### config.mk
export PLATFORM = ihp-sg13g2
export DESIGN_NAME = riscv_i32_trace_capture
export DESIGN_NICKNAME = d
export VERILOG_FILES = /design/src/rtl/riscv_i32_trace_capture.sv
export SDC_FILE = /design/constraint.sdc
export NUM_CORES = 1
export LEC_CHECK = 0
export ABC_AREA = 0
export BUFFER_PORTS_ARGS = -buffer_cell sg13g2_buf_2
export CORE_MARGIN = 20
export CORE_UTILIZATION = 48
export CTS_CLUSTER_SIZE = 5
export DETAILED_ROUTE_END_ITERATION = 10
export PLACE_DENSITY = 0.72
export SYNTH_ARGS = -nofsm -noshare
export SYNTH_HDL_FRONTEND = slang
export SYNTH_SLANG_ARGS = --single-unit
### constraint.sdc
create_clock -name clk -period 2.6 [get_ports clk]
set_clock_uncertainty 0.15 [all_clocks]
set_input_delay 0.26 -clock clk [delete_from_list [all_inputs] [get_ports clk]]
set_output_delay 0.26 -clock clk [all_outputs]
set_load 0.02 [all_outputs]
### src/rtl/riscv_i32_trace_capture.sv
// riscv_i32_trace_capture
// Trace capture controller for the RISC-V i32 trace port. Once armed, it waits
// for a PC-match (or first-valid) trigger. It then records retired instructions
// as {pc, flags} into an internal buffer until the programmed count is reached,
// the buffer fills, or capture is stopped. The buffer is then drained to a
// reader over a valid/ready handshake.
//
// Ports:
//   clk, clk__enable, reset_n    clock, clock enable (low = hold), async active-low reset
//   trace__*                     retired-instruction trace bundle; only pc and flags are kept
//   ctl_arm / ctl_stop           arm pulse (IDLE only) / abort pulse (ARMED, CAPTURE)
//   ctl_trigger_en/_pc           PC-match trigger enable and trigger address
//   ctl_count                    entries to capture; 0 selects the full depth
//   rd_valid/rd_ready            readout handshake; rd_pc/rd_flags hold the entry
//   status_state, status_count   FSM state (0 IDLE, 1 ARMED, 2 CAPTURE, 3 DONE), entries held
//
// Optional build macro: RISCV_I32_TRACE_CAPTURE_BRANCH_ONLY_EN. When it is
// defined, capture after the trigger keeps only taken branches and traps.
module riscv_i32_trace_capture #(
  parameter int unsigned DEPTH_LOG2 = 4
) (
  input  logic                  clk,
  input  logic                  clk__enable,
  input  logic                  reset_n,
  input  logic                  trace__instr_valid,
  input  logic [31:0]           trace__instr_pc,
  input  logic [31:0]           trace__instr_data,
  input  logic                  trace__rfw_retire,
  input  logic                  trace__rfw_data_valid,
  input  logic [4:0]            trace__rfw_rd,
  input  logic [31:0]           trace__rfw_data,
  input  logic                  trace__branch_taken,
  input  logic [31:0]           trace__branch_target,
  input  logic                  trace__trap,
  input  logic                  ctl_arm,
  input  logic                  ctl_stop,
  input  logic                  ctl_trigger_en,
  input  logic [31:0]           ctl_trigger_pc,
  input  logic [DEPTH_LOG2:0]   ctl_count,
  output logic                  rd_valid,
  input  logic                  rd_ready,
  output logic [31:0]           rd_pc,
  output logic [2:0]            rd_flags,
  output logic [1:0]            status_state,
  output logic [DEPTH_LOG2:0]   status_count
);

  localparam int unsigned DEPTH = 1 << DEPTH_LOG2;
  localparam int unsigned CW    = DEPTH_LOG2 + 1;
  localparam int unsigned EW    = 35;

  localparam logic [1:0] S_IDLE    = 2'd0;
  localparam logic [1:0] S_ARMED   = 2'd1;
  localparam logic [1:0] S_CAPTURE = 2'd2;
  localparam logic [1:0] S_DONE    = 2'd3;

  logic [1:0]            state_q, state_d;
  logic [DEPTH_LOG2-1:0] wr_ptr_q, wr_ptr_d, rd_ptr_q, rd_ptr_d;
  logic [CW-1:0]         count_q, count_d, target_q, target_d, count_inc_c;
  logic [EW-1:0]         mem [DEPTH];
  logic [EW-1:0]         wr_data_c, rd_entry_c;
  logic                  wr_en_c, trigger_c, capture_c, rd_valid_d;
  logic [31:0]           rd_pc_d;
  logic [2:0]            rd_flags_d;
  logic                  unused_c;

  assign unused_c = ^{trace__instr_data, trace__rfw_data_valid, trace__rfw_rd,
                      trace__rfw_data, trace__branch_target};

  assign trigger_c   = trace__instr_valid &&
                       (!ctl_trigger_en || (trace__instr_pc == ctl_trigger_pc));
`ifdef RISCV_I32_TRACE_CAPTURE_BRANCH_ONLY_EN
  assign capture_c   = trace__instr_valid && (trace__branch_taken || trace__trap);
`else
  assign capture_c   = trace__instr_valid;
`endif
  assign wr_data_c   = {trace__instr_pc, trace__trap, trace__branch_taken, trace__rfw_retire};
  assign count_inc_c = count_q + CW'(1);

  // Next-state, buffer-pointer and readout computation
  always_comb begin
    state_d    = state_q;
    wr_ptr_d   = wr_ptr_q;
    rd_ptr_d   = rd_ptr_q;
    count_d    = count_q;
    target_d   = target_q;
    wr_en_c    = 1'b0;
    rd_valid_d = 1'b0;
    rd_entry_c = '0;
    rd_pc_d    = '0;
    rd_flags_d = '0;

    case (state_q)
      S_IDLE: begin
        if (ctl_arm) begin
          state_d  = S_ARMED;
          wr_ptr_d = '0;
          rd_ptr_d = '0;
          count_d  = '0;
          // Zero or oversized requests are clamped to the full buffer so it never wraps
          target_d = ((ctl_count == '0) || (ctl_count > CW'(DEPTH))) ? CW'(DEPTH) : ctl_count;
        end
      end
      S_ARMED: begin
        if (trigger_c) begin
          wr_en_c  = 1'b1;
          wr_ptr_d = wr_ptr_q + DEPTH_LOG2'(1);
          count_d  = count_inc_c;
          state_d  = (count_inc_c == target_q) ? S_DONE : S_CAPTURE;
        end
        if (ctl_stop) state_d = S_DONE;
      end
      S_CAPTURE: begin
        if (capture_c) begin
          wr_en_c  = 1'b1;
          wr_ptr_d = wr_ptr_q + DEPTH_LOG2'(1);
          count_d  = count_inc_c;
          if (count_inc_c == target_q) state_d = S_DONE;
        end
        if (ctl_stop) state_d = S_DONE;
      end
      S_DONE: begin
        if (count_q == '0) begin
          state_d = S_IDLE;
        end else if (rd_valid && rd_ready) begin
          rd_ptr_d = rd_ptr_q + DEPTH_LOG2'(1);
          count_d  = count_q - CW'(1);
          if (count_q == CW'(1)) state_d = S_IDLE;
        end
      end
      default: state_d = S_IDLE;
    endcase

    // Registered readout; bypass the write port when the final write lands on the head entry
    rd_valid_d = (state_d == S_DONE) && (count_d != '0);
    rd_entry_c = (wr_en_c && (wr_ptr_q == rd_ptr_d)) ? wr_data_c : mem[rd_ptr_d];
    if (rd_valid_d) begin
      rd_pc_d    = rd_entry_c[EW-1:3];
      rd_flags_d = rd_entry_c[2:0];
    end
  end

  // Control state and registered outputs
  always_ff @(posedge clk or negedge reset_n) begin
    if (!reset_n) begin
      state_q  <= S_IDLE;
      wr_ptr_q <= '0;
      rd_ptr_q <= '0;
      count_q  <= '0;
      target_q <= '0;
      rd_valid <= 1'b0;
      rd_pc    <= '0;
      rd_flags <= '0;
    end else if (clk__enable) begin
      state_q  <= state_d;
      wr_ptr_q <= wr_ptr_d;
      rd_ptr_q <= rd_ptr_d;
      count_q  <= count_d;
      target_q <= target_d;
      rd_valid <= rd_valid_d;
      rd_pc    <= rd_pc_d;
      rd_flags <= rd_flags_d;
    end
  end

  // Capture buffer storage; contents persist until overwritten after the next arm
  always_ff @(posedge clk) begin
    if (clk__enable && wr_en_c) mem[wr_ptr_q] <= wr_data_c;
  end

  assign status_state = state_q;
  assign status_count = count_q;

endmodule

# Yosys cells after proc, flatten, opt, wreduce, memory -nomap -nowiden
# Memory sizes are Yosys's and may differ from the RTL's.
# Index checks and enable logic that the tools add are counted.
word_totals:
  inputBits: 182
  mem_count: 1
  ff_bits: 56
  ram_bits: 560
memory_table:
  columns: ["memory", "words", "word_bits", "read_ports", "rd_ports_with_merged_regs", "write_ports", "line", "text"]
  rows:
  - ["mem", 16, 35, 1, 0, 1, "60", "logic [EW-1:0] mem [DEPTH];"]
classes:
  add_sub_neg: 4
  eq_ne: 11
  n_reduce_logical: 15
  n_mux: 34
  order_cmp: 1
ops:
  columns: ["op", "count"]
  rows:
  - ["$mux 35", 1]
  - ["$eq 32x32->1", 1]
  - ["$mux 32", 1]
  - ["$mux 5", 6]
  - ["$mux 4", 6]
  - ["$pmux 5 s4", 1]
  - ["$mux 2", 9]
  - ["$pmux 4 s3", 1]
  - ["$logic_not 5->1", 2]
  - ["$add 4x1->4 const B", 2]
  - ["$pmux 2 s4", 1]
  - ["$pmux 4 s2", 1]
  - ["$eq 2x2->1 const B", 3]
  - ["$ne 2x2->1 const B", 3]
  - ["$add 5x1->5 const B", 1]
  - ["$eq 5x1->1 const B", 1]
  - ["$eq 5x5->1", 1]
  - ["$gt 5x5->1 const B", 1]
  - ["$logic_and 1x1->1", 5]
  - ["$mux 1", 5]
  - ["$reduce_and 5->1", 1]
  - ["$reduce_bool 5->1", 1]
  - ["$sub 5x1->5 const B", 1]
  - ["$eq 4x4->1", 1]
  - ["8 further kinds", 9]

# Logic depth before layout (Yosys ltp)
# Gate-level depths: netlist of run 1.
logic_depth:
  word_depth: 9
  depth_mapped: 15

# Least setup slack after synthesis of run 1
# No wires, ideal clock.
synth_path:
  path_kind: "input port to flip-flop"
  startpoint: "input port trace__instr_pc[14]"
  endpoint: "memory mem[15][20]"
  t_arrival_ns: 1.891
  path_stages: 15
  slack_ns: 0.441
  cell_sequence: "buf_16 xnor2_1 nand4_1 nor4_2 a21oi_2 o21ai_1 buf_4 and2_2 buf_8 and3_2 buf_8 nand3_1 buf_8 buf_16 mux2_1"
synth_between:
  elab_chain_cells: 8
synth_lines:
  columns: ["element", "line", "text"]
  rows:
  - ["from (decl)", "26", "input logic [31:0] trace__instr_pc,"]
  - ["$eq 32x32->1", "71", "(!ctl_trigger_en || (trace__instr_pc == ctl_trigger_pc));"]
  - ["$logic_or 1x1->1", "71", null]
  - ["$logic_and 1x1->1", "70", "assign trigger_c = trace__instr_valid &&"]
  - ["$mux 1", "105", "if (trigger_c) begin"]
  - ["$pmux 1 s2", "93", "case (state_q)"]
  - ["$logic_and 1x1->1", "168", "if (clk__enable && wr_en_c) mem[wr_ptr_q] <= wr_data_c;"]
  - ["$mux 1", "168", null]
  - ["$mux 1 (not written as such)", "168", null]
  - ["to (decl)", "60", null]
# Every way passes these cells.

# Worst setup path after layout of run 1
layout_path:
  startpoint: "input port trace__instr_pc[9]"
  endpoint: "memory mem[12][27]"
# The elaborated chain is that of the path after synthesis.

==> summary.txt, run 1 <==
Status
  – Status: finished with violations
  – Failing checks: max-fanout violations

Logic synthesis
  – XOR/XNOR Fraction of Synth Area: 1.09%
  – Synthesized cell area: 56,000 µm²
  – Largest family of logic cells by synthesized area: multiplexers
  – Count leader, synth: mux2_1
  – Post-synthesis mux area share: 26.5%
  – Ranking of synthesized cells by area: dfrbpq_1 (54%), mux2_1 (22%), mux4_1 (4.8%)
  – Top post-synthesis cells by count: mux2_1 (669), dfrbpq_1 (616), nand2_1 (132), o21ai_1 (121), nand3_1 (91)
  – Syn Inst Count: 2,366
  – Synthesized flop and latch total: 616
  – Primary FF master, synth: dfrbpq_1
  – Sequential area share after synthesis: 53.9%
  – Top-area cell type share of the netlist area: 53.9%
  – Avg Inst Size Synth: 23.7 µm²
  – Synth unique cells: 40
  – Syn. warnings: 1
  – Compound-gate portion of the synthesized area: 4.37%
  – Yosys top cell by area: dfrbpq_1
  – Simple-gate share of the synthesized area: 7.21%

Critical path
  – Critical Path Fanout Max: 5
  – Endpoint type of the worst setup path: flop
  – CP Launch Type: primary input
  – CP cell instances: dlygate4sd3_1 -> buf_2 -> xnor2_1 -> nand4_1 -> buf_4 -> nor4_2 -> buf_2 -> a21oi_2 -> o21ai_1 -> buf_2 -> and2_2 -> buf_1 -> nand4_1 -> buf_1 -> buf_4 -> buf_1 -> mux2_1
  – Crit path required time: 2.73 ns
  – Crit path max-delay cell type: dlygate4sd3_1
  – Worst path bufs/invs: 9
  – Crit path kind: in -> reg
  – Crit-path max cell delay: 0.38 ns
  – Crit-path leading delay family: buffers and inverters
  – CP Data Arrival Time: 2.68 ns

Drt
  – DRC violations left: 0
  – Final ANT Viol Nets: 0
  – Drt first pass iters: 5
  – Metal3 WL: 54,900 µm
  – Vias after detailed routing: 21,500
  – Metal2 WL: 64,200 µm
  – Avg WL per Cell: 35.7 µm
  – Metal4 WL: 3740 µm
  – Detailed Route WL: 123,000 µm
  – Detailed Route Iter0 Violations: 1,279
  – Vias/cell: 6.22

Floorplan
  – Well Taps: 0
  – Die area: 146,000 µm²
  – Initial Utilization: 48.8%
  – Num ports: 225
  – Row count: 89
  – Core area: 115,000 µm²
  – Die height: 382 µm
  – Die X: 382 µm

Finish
  – Nets: 3,625
  – Cell Count, Final, Fillers Out: 3,447
  – Final Core Density: 62.4%
  – Inserted Diodes: 0
  – Fin area: 71,700 µm²
  – Share of layout cells above drive strength 1: 15.3%
  – Area grow syn2layout: 28.0%

CTS
  – Worst-Skew Late Latency: 0.41 ns
  – Clock Sinks: 616
  – Clock buffer depth: 4
  – Clock slew at reported path FFs: 0.02 ns
  – CTS root buf: buf_16
  – CTS tree: built
  – H-Tree Depth: 5
  – Num CTS Buffers: 173

Power
  – Overall Power: 37,600 µW
  – Leak pwr: 3.34 µW
  – Pwr Density: 524 nW/µm²
  – Maximum vdd ir drop: 8.47 mV

Place
  – Post-Place Cells: 3,220
  – Gpl congestion: 0.493
  – Area after DPL: 62,900 µm²
  – Port Buffers: 122
  – Place WS: -0.386 ns
  – Final HPWL DP: 90,600 µm

Min path
  – Hold crit path type: in -> reg

Global route
  – First-pass GRT wire length: 181,000 µm
  – Number of global-route vias before repair: 22,600
  – Initial antenna violation count: 0
  – Total track usage: 10.9%
  – Largest net degree at the start of global routing: 17
  – Grt ovf: 0

STA
  – Final hold vios: 0
  – Slew Limit Headroom: 84.0%
  – Endpoints failing setup: 0
  – Max-fanout violation count: 1
  – Final worst-path cycle share: 98.1%
  – Min setup slack post-route: 0.0496 ns
  – Fmax achieved: 392 MHz
  – Final Critical Period: 2.55 ns
  – Slew @ Worst Pin: 0.402 ns
  – Fin. max-slew vios: 0

Job
  – Number of max-cap violations: 0
-- routing by layer --
metal	part of all wire [%]	vias to the layer above	global-route usage, %
Metal3	45	556	17.8
Metal1	-	10700	-
Metal4	3.0	21	0.199
Metal5	0.087	-	0
Metal2	52	10100	26.3
-- flip-flops by register name, summed over array words and instances (netlist names) --
name          count
status_state      2
status_count      5
target_q          5
mem             560
rd_ptr_q          4
rd_valid          1
wr_ptr_q          4
rd_flags          3
rd_pc            32
-- through the flow --
stage,hold WS (ns),TNS (ns)
6_report,0.0543,0
5_1_grt,0.0178,-0.000419
4_1_cts,0.00433,0
3_5_place_dp,0.131,-149.78
3_3_place_gp,0.130,-127.58
2_1_floorplan,0.120,0
-- power breakdown --
group          internal (µW)  switching, µW
clock network           9900           3760
registers              15900            834
logic                   3850           3380
total                  29600           7970
-- worst reg2reg max path, stage by stage (launching register included) --
cell and delay, ns:
dfrbpq_1 0.25, nor4_2 0.19, a21o_2 0.22, nand3_1 0.17
o21ai_1 0.22, buf_2 0.30, buf_2 0.22, mux4_1 0.13
mux2_1 0.11, nor2_1 0.05, or4_1 0.24, a22oi_1 0.09
-- final cells by class --
type                       instances  area [µm²]
multi-input combinational       1464       22000
clock buffer                     178        8050
fill                            5160       43100
clock inverter                     1        5.44
tie                              560        4060
timing repair buffer             607        7310
inverter                          21         120
sequential                       616       30200
-- final timing paths --
kind                               startpoint     endpoint  slack, ns  depth (start not counted)
setup / recovery           trace__instr_pc[9]  mem[12][27]       0.05                         17
hold / removal             trace__instr_pc[4]     rd_pc[4]       0.05                          4
setup reg to reg              status_count[0]    rd_pc[12]       0.14                         11
hold reg to reg                     rd_pc[21]    rd_pc[21]       0.14                          2
max in group asynchronous             reset_n    rd_pc[26]       1.30                          4
min in group asynchronous             reset_n     rd_pc[3]       0.42                          2
-- kinds of logic after synthesis --
logic type	after synthesis
other cells	1
buf+inv	285
xor+xnor	42
mux	740
flops	616
compound gates	239
simple gates	443
-- repair_timing --
| item | 4_1_cts | 5_1_grt |
|---|---|---|
| endpoints found under the hold margin | 52 | 6 |
| setup buffers | 2 | 12 |
| resized for setup | 2 | 12 |
| setup endpoints to repair | 9 | 196 |
| hold buffers | 32 | 2 |
| pin swaps | 1 | 10 |
-- layout by cell type (no fill, tap or decap), types with 71 or more instances in the layout --
| cell | count |
|---|---|
| nand2_1 | 132 |
| tiehi | 560 |
| mux2_1 | 669 |
| buf_1 | 238 |
| buf_16 | 193 |
| nand3_1 | 91 |
| dfrbpq_1 | 616 |
| buf_8 | 77 |
| o21ai_1 | 121 |
| mux4_1 | 71 |
| buf_2 | 186 |
Note: power is estimated with default switching activity, not from simulation.
==> run 2: changes to the inputs <==
CORE_ASPECT_RATIO = 0.6   (was not set)
==> summary.txt, run 2 (same netlist as run 1, synthesis figures left out) <==
Drt
  – Drt first pass iters: 5 (unchanged)
  – Final ANT Viol Nets: 0 (unchanged)
  – Detailed Route Iter0 Violations: 1,057 (was 1,279)
  – Detailed Route WL: 123,000 µm (about the same)
  – DRC violations left: 0 (unchanged)
  – Vias/cell: 6.19 (was 6.22)
  – Avg WL per Cell: 35.8 µm (was 35.7 µm)
  – Vias after detailed routing: 21,300 (was 21,500)

STA
  – Fin. max-slew vios: 0 (unchanged)
  – Fmax achieved: 393 MHz (was 392 MHz)
  – Min setup slack post-route: 0.0533 ns (was 0.0496 ns)
  – Max-fanout violation count: 1 (unchanged)
  – Endpoints failing setup: 0 (unchanged)
  – Final Critical Period: 2.55 ns (about the same)
  – Slew @ Worst Pin: 0.417 ns (was 0.402 ns)
  – Slew Limit Headroom: 83.4% (was 84.0%)
  – Final hold vios: 0 (unchanged)
  – WHS: 0.0730 ns (was 0.0543 ns)
  – Final worst-path cycle share: 97.9% (was 98.1%)

CTS
  – Clock slew at reported path FFs: 0.02 ns (about the same)
  – Clock Sinks: 616 (unchanged)
  – CTS tree: built (unchanged)
  – CTS root buf: buf_16 (unchanged)
  – Clock buffer depth: 4 (unchanged)
  – Num CTS Buffers: 173 (unchanged)
  – Worst-Skew Late Latency: 0.39 ns (was 0.41 ns)
  – H-Tree Depth: 5 (unchanged)

Finish
  – Share of layout cells above drive strength 1: 14.9% (was 15.3%)
  – Commonest non-fill, non-tap cell in the layout: mux2_1 (unchanged)
  – Largest Register: mem (unchanged)
  – Largest registers: mem: 560 flops, rd_pc: 32 flops (unchanged)
  – Nets: 3,612 (was 3,625)
  – Inserted Diodes: 0 (unchanged)
  – Most used cells in the layout excluding fill and tap cells: mux2_1 (669), dfrbpq_1 (614), tiehi (560) (was mux2_1 (669), dfrbpq_1 (616), tiehi (560))
  – Area grow syn2layout: 27.4% (was 28.0%)
  – Number of flip-flops under the largest register name: 560 (unchanged)

Global route
  – Metal3 Resource Use GR: 19.0% (was 17.8%)
  – Metal4 usage: 0.249% (was 0.199%)
  – Largest net degree at the start of global routing: 17 (unchanged)
  – Number of global-route vias before repair: 22,700 (was 22,600)
  – Gr busiest metal: Metal2 (unchanged)
  – Metal2 Resource Use GR: 23.9% (was 26.3%)
  – Grt ovf: 0 (unchanged)
  – Initial antenna violation count: 0 (unchanged)
  – Total track usage: 10.7% (was 10.9%)
  – First-pass GRT wire length: 182,000 µm (was 181,000 µm)

Floorplan
  – Die area: 146,000 µm² (about the same)
  – Row count: 69 (was 89)
  – Core area: 115,000 µm² (about the same)
  – Initial Utilization: 48.7% (was 48.8%)
  – Die height: 305 µm (was 382 µm)
  – Die X: 481 µm (was 382 µm)
  – Well Taps: 0 (unchanged)
  – Num ports: 225 (unchanged)

Power
  – Leak pwr: 3.37 µW (was 3.34 µW)
  – Maximum vdd ir drop: 8.93 mV (was 8.47 mV)
  – Pwr Density: 528 nW/µm² (was 524 nW/µm²)

Place
  – Place WS: -0.173 ns (was -0.386 ns)
  – Port Buffers: 122 (unchanged)
  – Final HPWL DP: 91,200 µm (was 90,600 µm)
  – Gpl congestion: 0.483 (was 0.493)

Critical path
  – Endpoint type of the worst setup path: flop (unchanged)
  – Crit path kind: in -> reg (unchanged)
  – Reg2reg setup slack: 0.16 ns (was 0.14 ns)
  – CP cell instances: dlygate4sd3_1 -> buf_4 -> xnor2_1 -> nand4_1 -> buf_4 -> nor4_2 -> buf_8 -> a21oi_2 -> o21ai_1 -> and2_2 -> and3_2 -> nand3_1 -> buf_4 -> buf_2 -> buf_1 -> mux2_1 (was dlygate4sd3_1 -> buf_2 -> xnor2_1 -> nand4_1 -> buf_4 -> nor4_2 -> buf_2 -> a21oi_2 -> o21ai_1 -> buf_2 -> and2_2 -> buf_1 -> nand4_1 -> buf_1 -> buf_4 -> buf_1 -> mux2_1)
  – Cell mode on critical path: buf_4
  – Crit path required time: 2.71 ns (was 2.73 ns)
  – Critical Path Fanout Max: 7 (was 5)
  – Crit-path max cell delay: 0.35 ns (was 0.38 ns)
  – Crit path max-delay cell type: dlygate4sd3_1 (unchanged)
  – CP Launch Type: primary input (unchanged)
  – CP Data Arrival Time: 2.66 ns (was 2.68 ns)

Status
  – Failing checks: max-fanout violations (unchanged)
  – Status: finished with violations (unchanged)

Min path
  – Hold crit path type: in -> reg (unchanged)

Job
  – Number of max-cap violations: 0 (unchanged)
==> run 2: worst max-delay path, delay by kind of cell <==
family	cells	cell delay, ns
buf+inv	7	1.10
simple gates	5	0.79
xor+xnor	1	0.10
mux	1	0.16
compound gates	2	0.25
==> run 2: final timing paths <==
path	startpoint	to	cells after the start
worst max register to register	status_count[0]	rd_pc[22]	12
min in group asynchronous	reset_n	status_count[2]	2
worst min register to register	rd_pc[24]	rd_pc[24]	2
worst max-delay path	trace__instr_pc[9]	mem[15][21]	16
max in group asynchronous	reset_n	rd_pc[5]	4
worst min-delay path	trace__instr_pc[4]	rd_pc[4]	4
==> run 2: through the flow <==
stage	TNS [ns]	area, µm²	std cells	util, %	power (µW)
after CTS	0	71200	3427	61.9	37600
after global routing	-0.334	71300	3434	62.1	38700
after global placement	-7.18	62500	3209	54.4	23600
final	0	71300	3434	62.1	37600
after detailed placement	-18.08	62500	3209	54.4	23800
after floorplan	0	60000	2925	-	21700
==> run 2: cell type report <==
| class | instances | area (µm²) |
|---|---|---|
| inverter | 21 | 120 |
| tie | 560 | 4060 |
| clock buffer | 178 | 8050 |
| sequential | 616 | 30200 |
| fill | 5182 | 43600 |
| multi-input combinational | 1464 | 22000 |
| clock inverter | 1 | 5.44 |
| timing repair buffer | 594 | 6930 |
==> run 2: layer usage <==
layer / part of all wire [%] / routed length (µm) / vias to the layer above
Metal5: 0.035 / 43 / -
Metal1: - / - / 10700
Metal4: 2.4 / 2990 / 8
Metal2: 50 / 61200 / 10100
Metal3: 48 / 58700 / 504
==> run 2: what timing repair did <==
item / CTS / global route
hold buffers: 39 / 0
gates resized for setup: 2 / 19
hold endpoints to repair: 89 / 0
pin swaps: 0 / 8
setup buffers: 0 / 7
endpoints found under the setup margin: 2 / 198
==> run 2: power by group <==
part           switching, µW  internal, µW
clock                   3790          9900
combinational           3370          3860
sequential               841         15900
==> run 3: changes to the inputs <==
SETUP_SLACK_MARGIN = 0.15   (was not set)
==> summary.txt, run 3 (same netlist as run 1, synthesis figures left out) <==
STA
  – Final hold vios: 0 (unchanged)
  – Max-fanout violation count: 1 (unchanged)
  – Final worst-path cycle share: 89.8% (was 97.9%)
  – Slew Limit Headroom: 83.2% (was 83.4%)
  – Slew @ Worst Pin: 0.420 ns (was 0.417 ns)
  – Endpoints failing setup: 0 (unchanged)
  – WHS: 0.0750 ns (was 0.0730 ns)
  – Fmax achieved: 428 MHz (was 393 MHz)
  – Final Critical Period: 2.33 ns (was 2.55 ns)
  – Fin. max-slew vios: 0 (unchanged)
  – RSZ-0062 raised after global routing: yes

CTS
  – Clock buffer depth: 4 (unchanged)
  – Worst-Skew Late Latency: 0.39 ns (about the same)
  – CTS tree: built (unchanged)
  – CTS root buf: buf_16 (unchanged)
  – Clock slew at reported path FFs: 0.02 ns (about the same)
  – Clock Sinks: 616 (unchanged)
  – H-Tree Depth: 5 (unchanged)
  – Num CTS Buffers: 173 (unchanged)

Critical path
  – Critical Path Fanout Max: 8 (was 7)
  – Worst path bufs/invs: 3 (was 7)
  – Crit path max-delay cell type: dfrbpq_2 (was dlygate4sd3_1)
  – Reg2reg setup slack: 0.27 ns (was 0.16 ns)
  – Endpoint type of the worst setup path: flop (unchanged)
  – CP Data Arrival Time: 2.43 ns (was 2.66 ns)
  – Crit-path max cell delay: 0.24 ns (was 0.35 ns)
  – R2R cell count: 12 (unchanged)
  – Crit path kind: reg -> reg (was in -> reg)
  – Crit path capture: rd_pc[2] (was mem[15][21])
  – Critical path depth: 12 (was 16)
  – Crit path required time: 2.69 ns (was 2.71 ns)
  – RR Startpoint: status_state[0] (was status_count[0])
  – Cell mode on critical path: nand4_1 (was buf_4)
  – Crit-path leading delay family: simple AND/OR/NAND/NOR gates (was buffers and inverters)
  – CP cell instances: nand4_1 -> a21oi_2 -> buf_2 -> nand4_1 -> o21ai_1 -> buf_8 -> buf_4 -> mux4_1 -> mux2_1 -> nor2_1 -> or4_1 -> a22oi_1 (was dlygate4sd3_1 -> buf_4 -> xnor2_1 -> nand4_1 -> buf_4 -> nor4_2 -> buf_8 -> a21oi_2 -> o21ai_1 -> and2_2 -> and3_2 -> nand3_1 -> buf_4 -> buf_2 -> buf_1 -> mux2_1)
  – CP Launch Type: flop (was primary input)
  – CP startpoint: status_state[0] (was trace__instr_pc[9])
  – RR Endpoint: rd_pc[2] (was rd_pc[22])

Place
  – Gpl congestion: 0.483 (unchanged)
  – Port Buffers: 122 (unchanged)
  – Post-Place Cells: 3,209 (unchanged)
  – Area after DPL: 62,500 µm² (unchanged)
  – Final HPWL DP: 91,200 µm (unchanged)

Drt
  – Vias after detailed routing: 21,300 (about the same)
  – DRC violations left: 0 (unchanged)
  – Detailed Route Iter0 Violations: 1,033 (was 1,057)
  – Drt first pass iters: 5 (unchanged)
  – Avg WL per Cell: 36.1 µm (was 35.8 µm)
  – Vias/cell: 6.20 (was 6.19)
  – Final ANT Viol Nets: 0 (unchanged)
  – Detailed Route WL: 124,000 µm (was 123,000 µm)

Finish
  – Largest Register: mem (unchanged)
  – # fillers: 5,172 (was 5,182)
  – Most used cells in the layout excluding fill and tap cells: mux2_1 (668), dfrbpq_1 (614), tiehi (560) (was mux2_1 (669), dfrbpq_1 (614), tiehi (560))
  – Cell Count, Final, Fillers Out: 3,436 (was 3,434)
  – Commonest non-fill, non-tap cell in the layout: mux2_1 (unchanged)
  – Area grow syn2layout: 27.5% (was 27.4%)
  – Multi-input logic area: 22,000 µm² (about the same)
  – Seq. cell area: 30,200 µm² (unchanged)
  – Fin area: 71,400 µm² (was 71,300 µm²)
  – Number of flip-flops under the largest register name: 560 (unchanged)
  – Inserted Diodes: 0 (unchanged)
  – Nets: 3,614 (was 3,612)
  – Share of layout cells above drive strength 1: 15.3% (was 14.9%)
  – Largest registers: mem: 560 flops, rd_pc: 32 flops (unchanged)

Power
  – Pwr Density: 528 nW/µm² (about the same)
  – Leak pwr: 3.37 µW (about the same)
  – Maximum vdd ir drop: 9.09 mV (was 8.93 mV)

Min path
  – Hold crit path type: in -> reg (unchanged)

Floorplan
  – Die area: 146,000 µm² (unchanged)
  – Core area: 115,000 µm² (unchanged)
  – Row count: 69 (unchanged)
  – Die X: 481 µm (unchanged)
  – Die height: 305 µm (unchanged)
  – Initial Utilization: 48.7% (unchanged)
  – Num ports: 225 (unchanged)
  – Well Taps: 0 (unchanged)

Global route
  – Number of global-route vias before repair: 22,800 (was 22,700)
  – Initial antenna violation count: 0 (unchanged)
  – Grt ovf: 0 (unchanged)
  – First-pass GRT wire length: 183,000 µm (was 182,000 µm)
  – Largest net degree at the start of global routing: 17 (unchanged)
  – Total track usage: 10.8% (was 10.7%)

Status
  – Failing checks: max-fanout violations (unchanged)
  – Status: finished with violations (unchanged)

Job
  – Number of max-cap violations: 0 (unchanged)
[run 3: how the worst min path moves through the flow]
stage | to | cells past startpoint | from
5_1_grt | mem[3][4] | 3 | trace__instr_pc[1]
6_report | rd_pc[7] | 4 | trace__instr_pc[7]
4_1_cts | mem[3][4] | 3 | trace__instr_pc[1]
2_1_floorplan | target_q[1] | 2 | target_q[1]
3_5_place_dp | rd_pc[11] | 2 | rd_pc[11]
3_3_place_gp | rd_pc[4] | 2 | rd_pc[4]
[run 3: through the flow]
stage	TNS (ns)	utilization, %	worst slack (ns)	power, µW
after detailed placement	-18.08	54.4	-0.173	23800
final	0	62.1	0.266	37700
after global placement	-7.18	54.4	-0.130	23600
after floorplan	0	-	0.441	21700
after global routing	0	62.1	0.132	38800
after CTS	0	62.0	0.173	37600
[run 3: routing by layer]
| metal | global-route usage (%) | vias to the layer above | wire length [µm] | share of wire (%) |
|---|---|---|---|---|
| Metal1 | - | 10700 | - | - |
| Metal2 | 24.1 | 10100 | 61400 | 50 |
| Metal3 | 19.1 | 499 | 59200 | 48 |
| Metal4 | 0.249 | 6 | 3410 | 2.7 |
| Metal5 | 0 | - | 40 | 0.032 |
[run 3: report_power, final]
group          switching (µW)  internal [µW]
clock                    3790           9900
combinational            3380           3910
sequential                843          15900
total                    8010          29700
[run 3: what timing repair did]
item	in CTS	in global routing
endpoints found under the hold margin	89	0
hold buffers	39	0
pin swaps	1	8
gates resized for setup	15	23
setup endpoints to repair	31	50
setup buffers	0	9
gates cloned	0	0
[run 3: worst min-delay path, stage by stage]
cell     delay [ns]
buf_2          0.09
nor2_1         0.07
a21o_2         0.09
o21ai_1        0.05
[run 3: cell type report]
| class | count | area share (%) |
|---|---|---|
| Sequential cell | 616 | 42.3 |
| Multi-Input combinational cell | 1464 | 30.8 |
| Clock buffer | 178 | 11.3 |
| Timing Repair Buffer | 596 | 9.78 |
| Tie cell | 560 | 5.69 |
| Inverter | 21 | 0.168 |
| Clock inverter | 1 | 0.00762 |
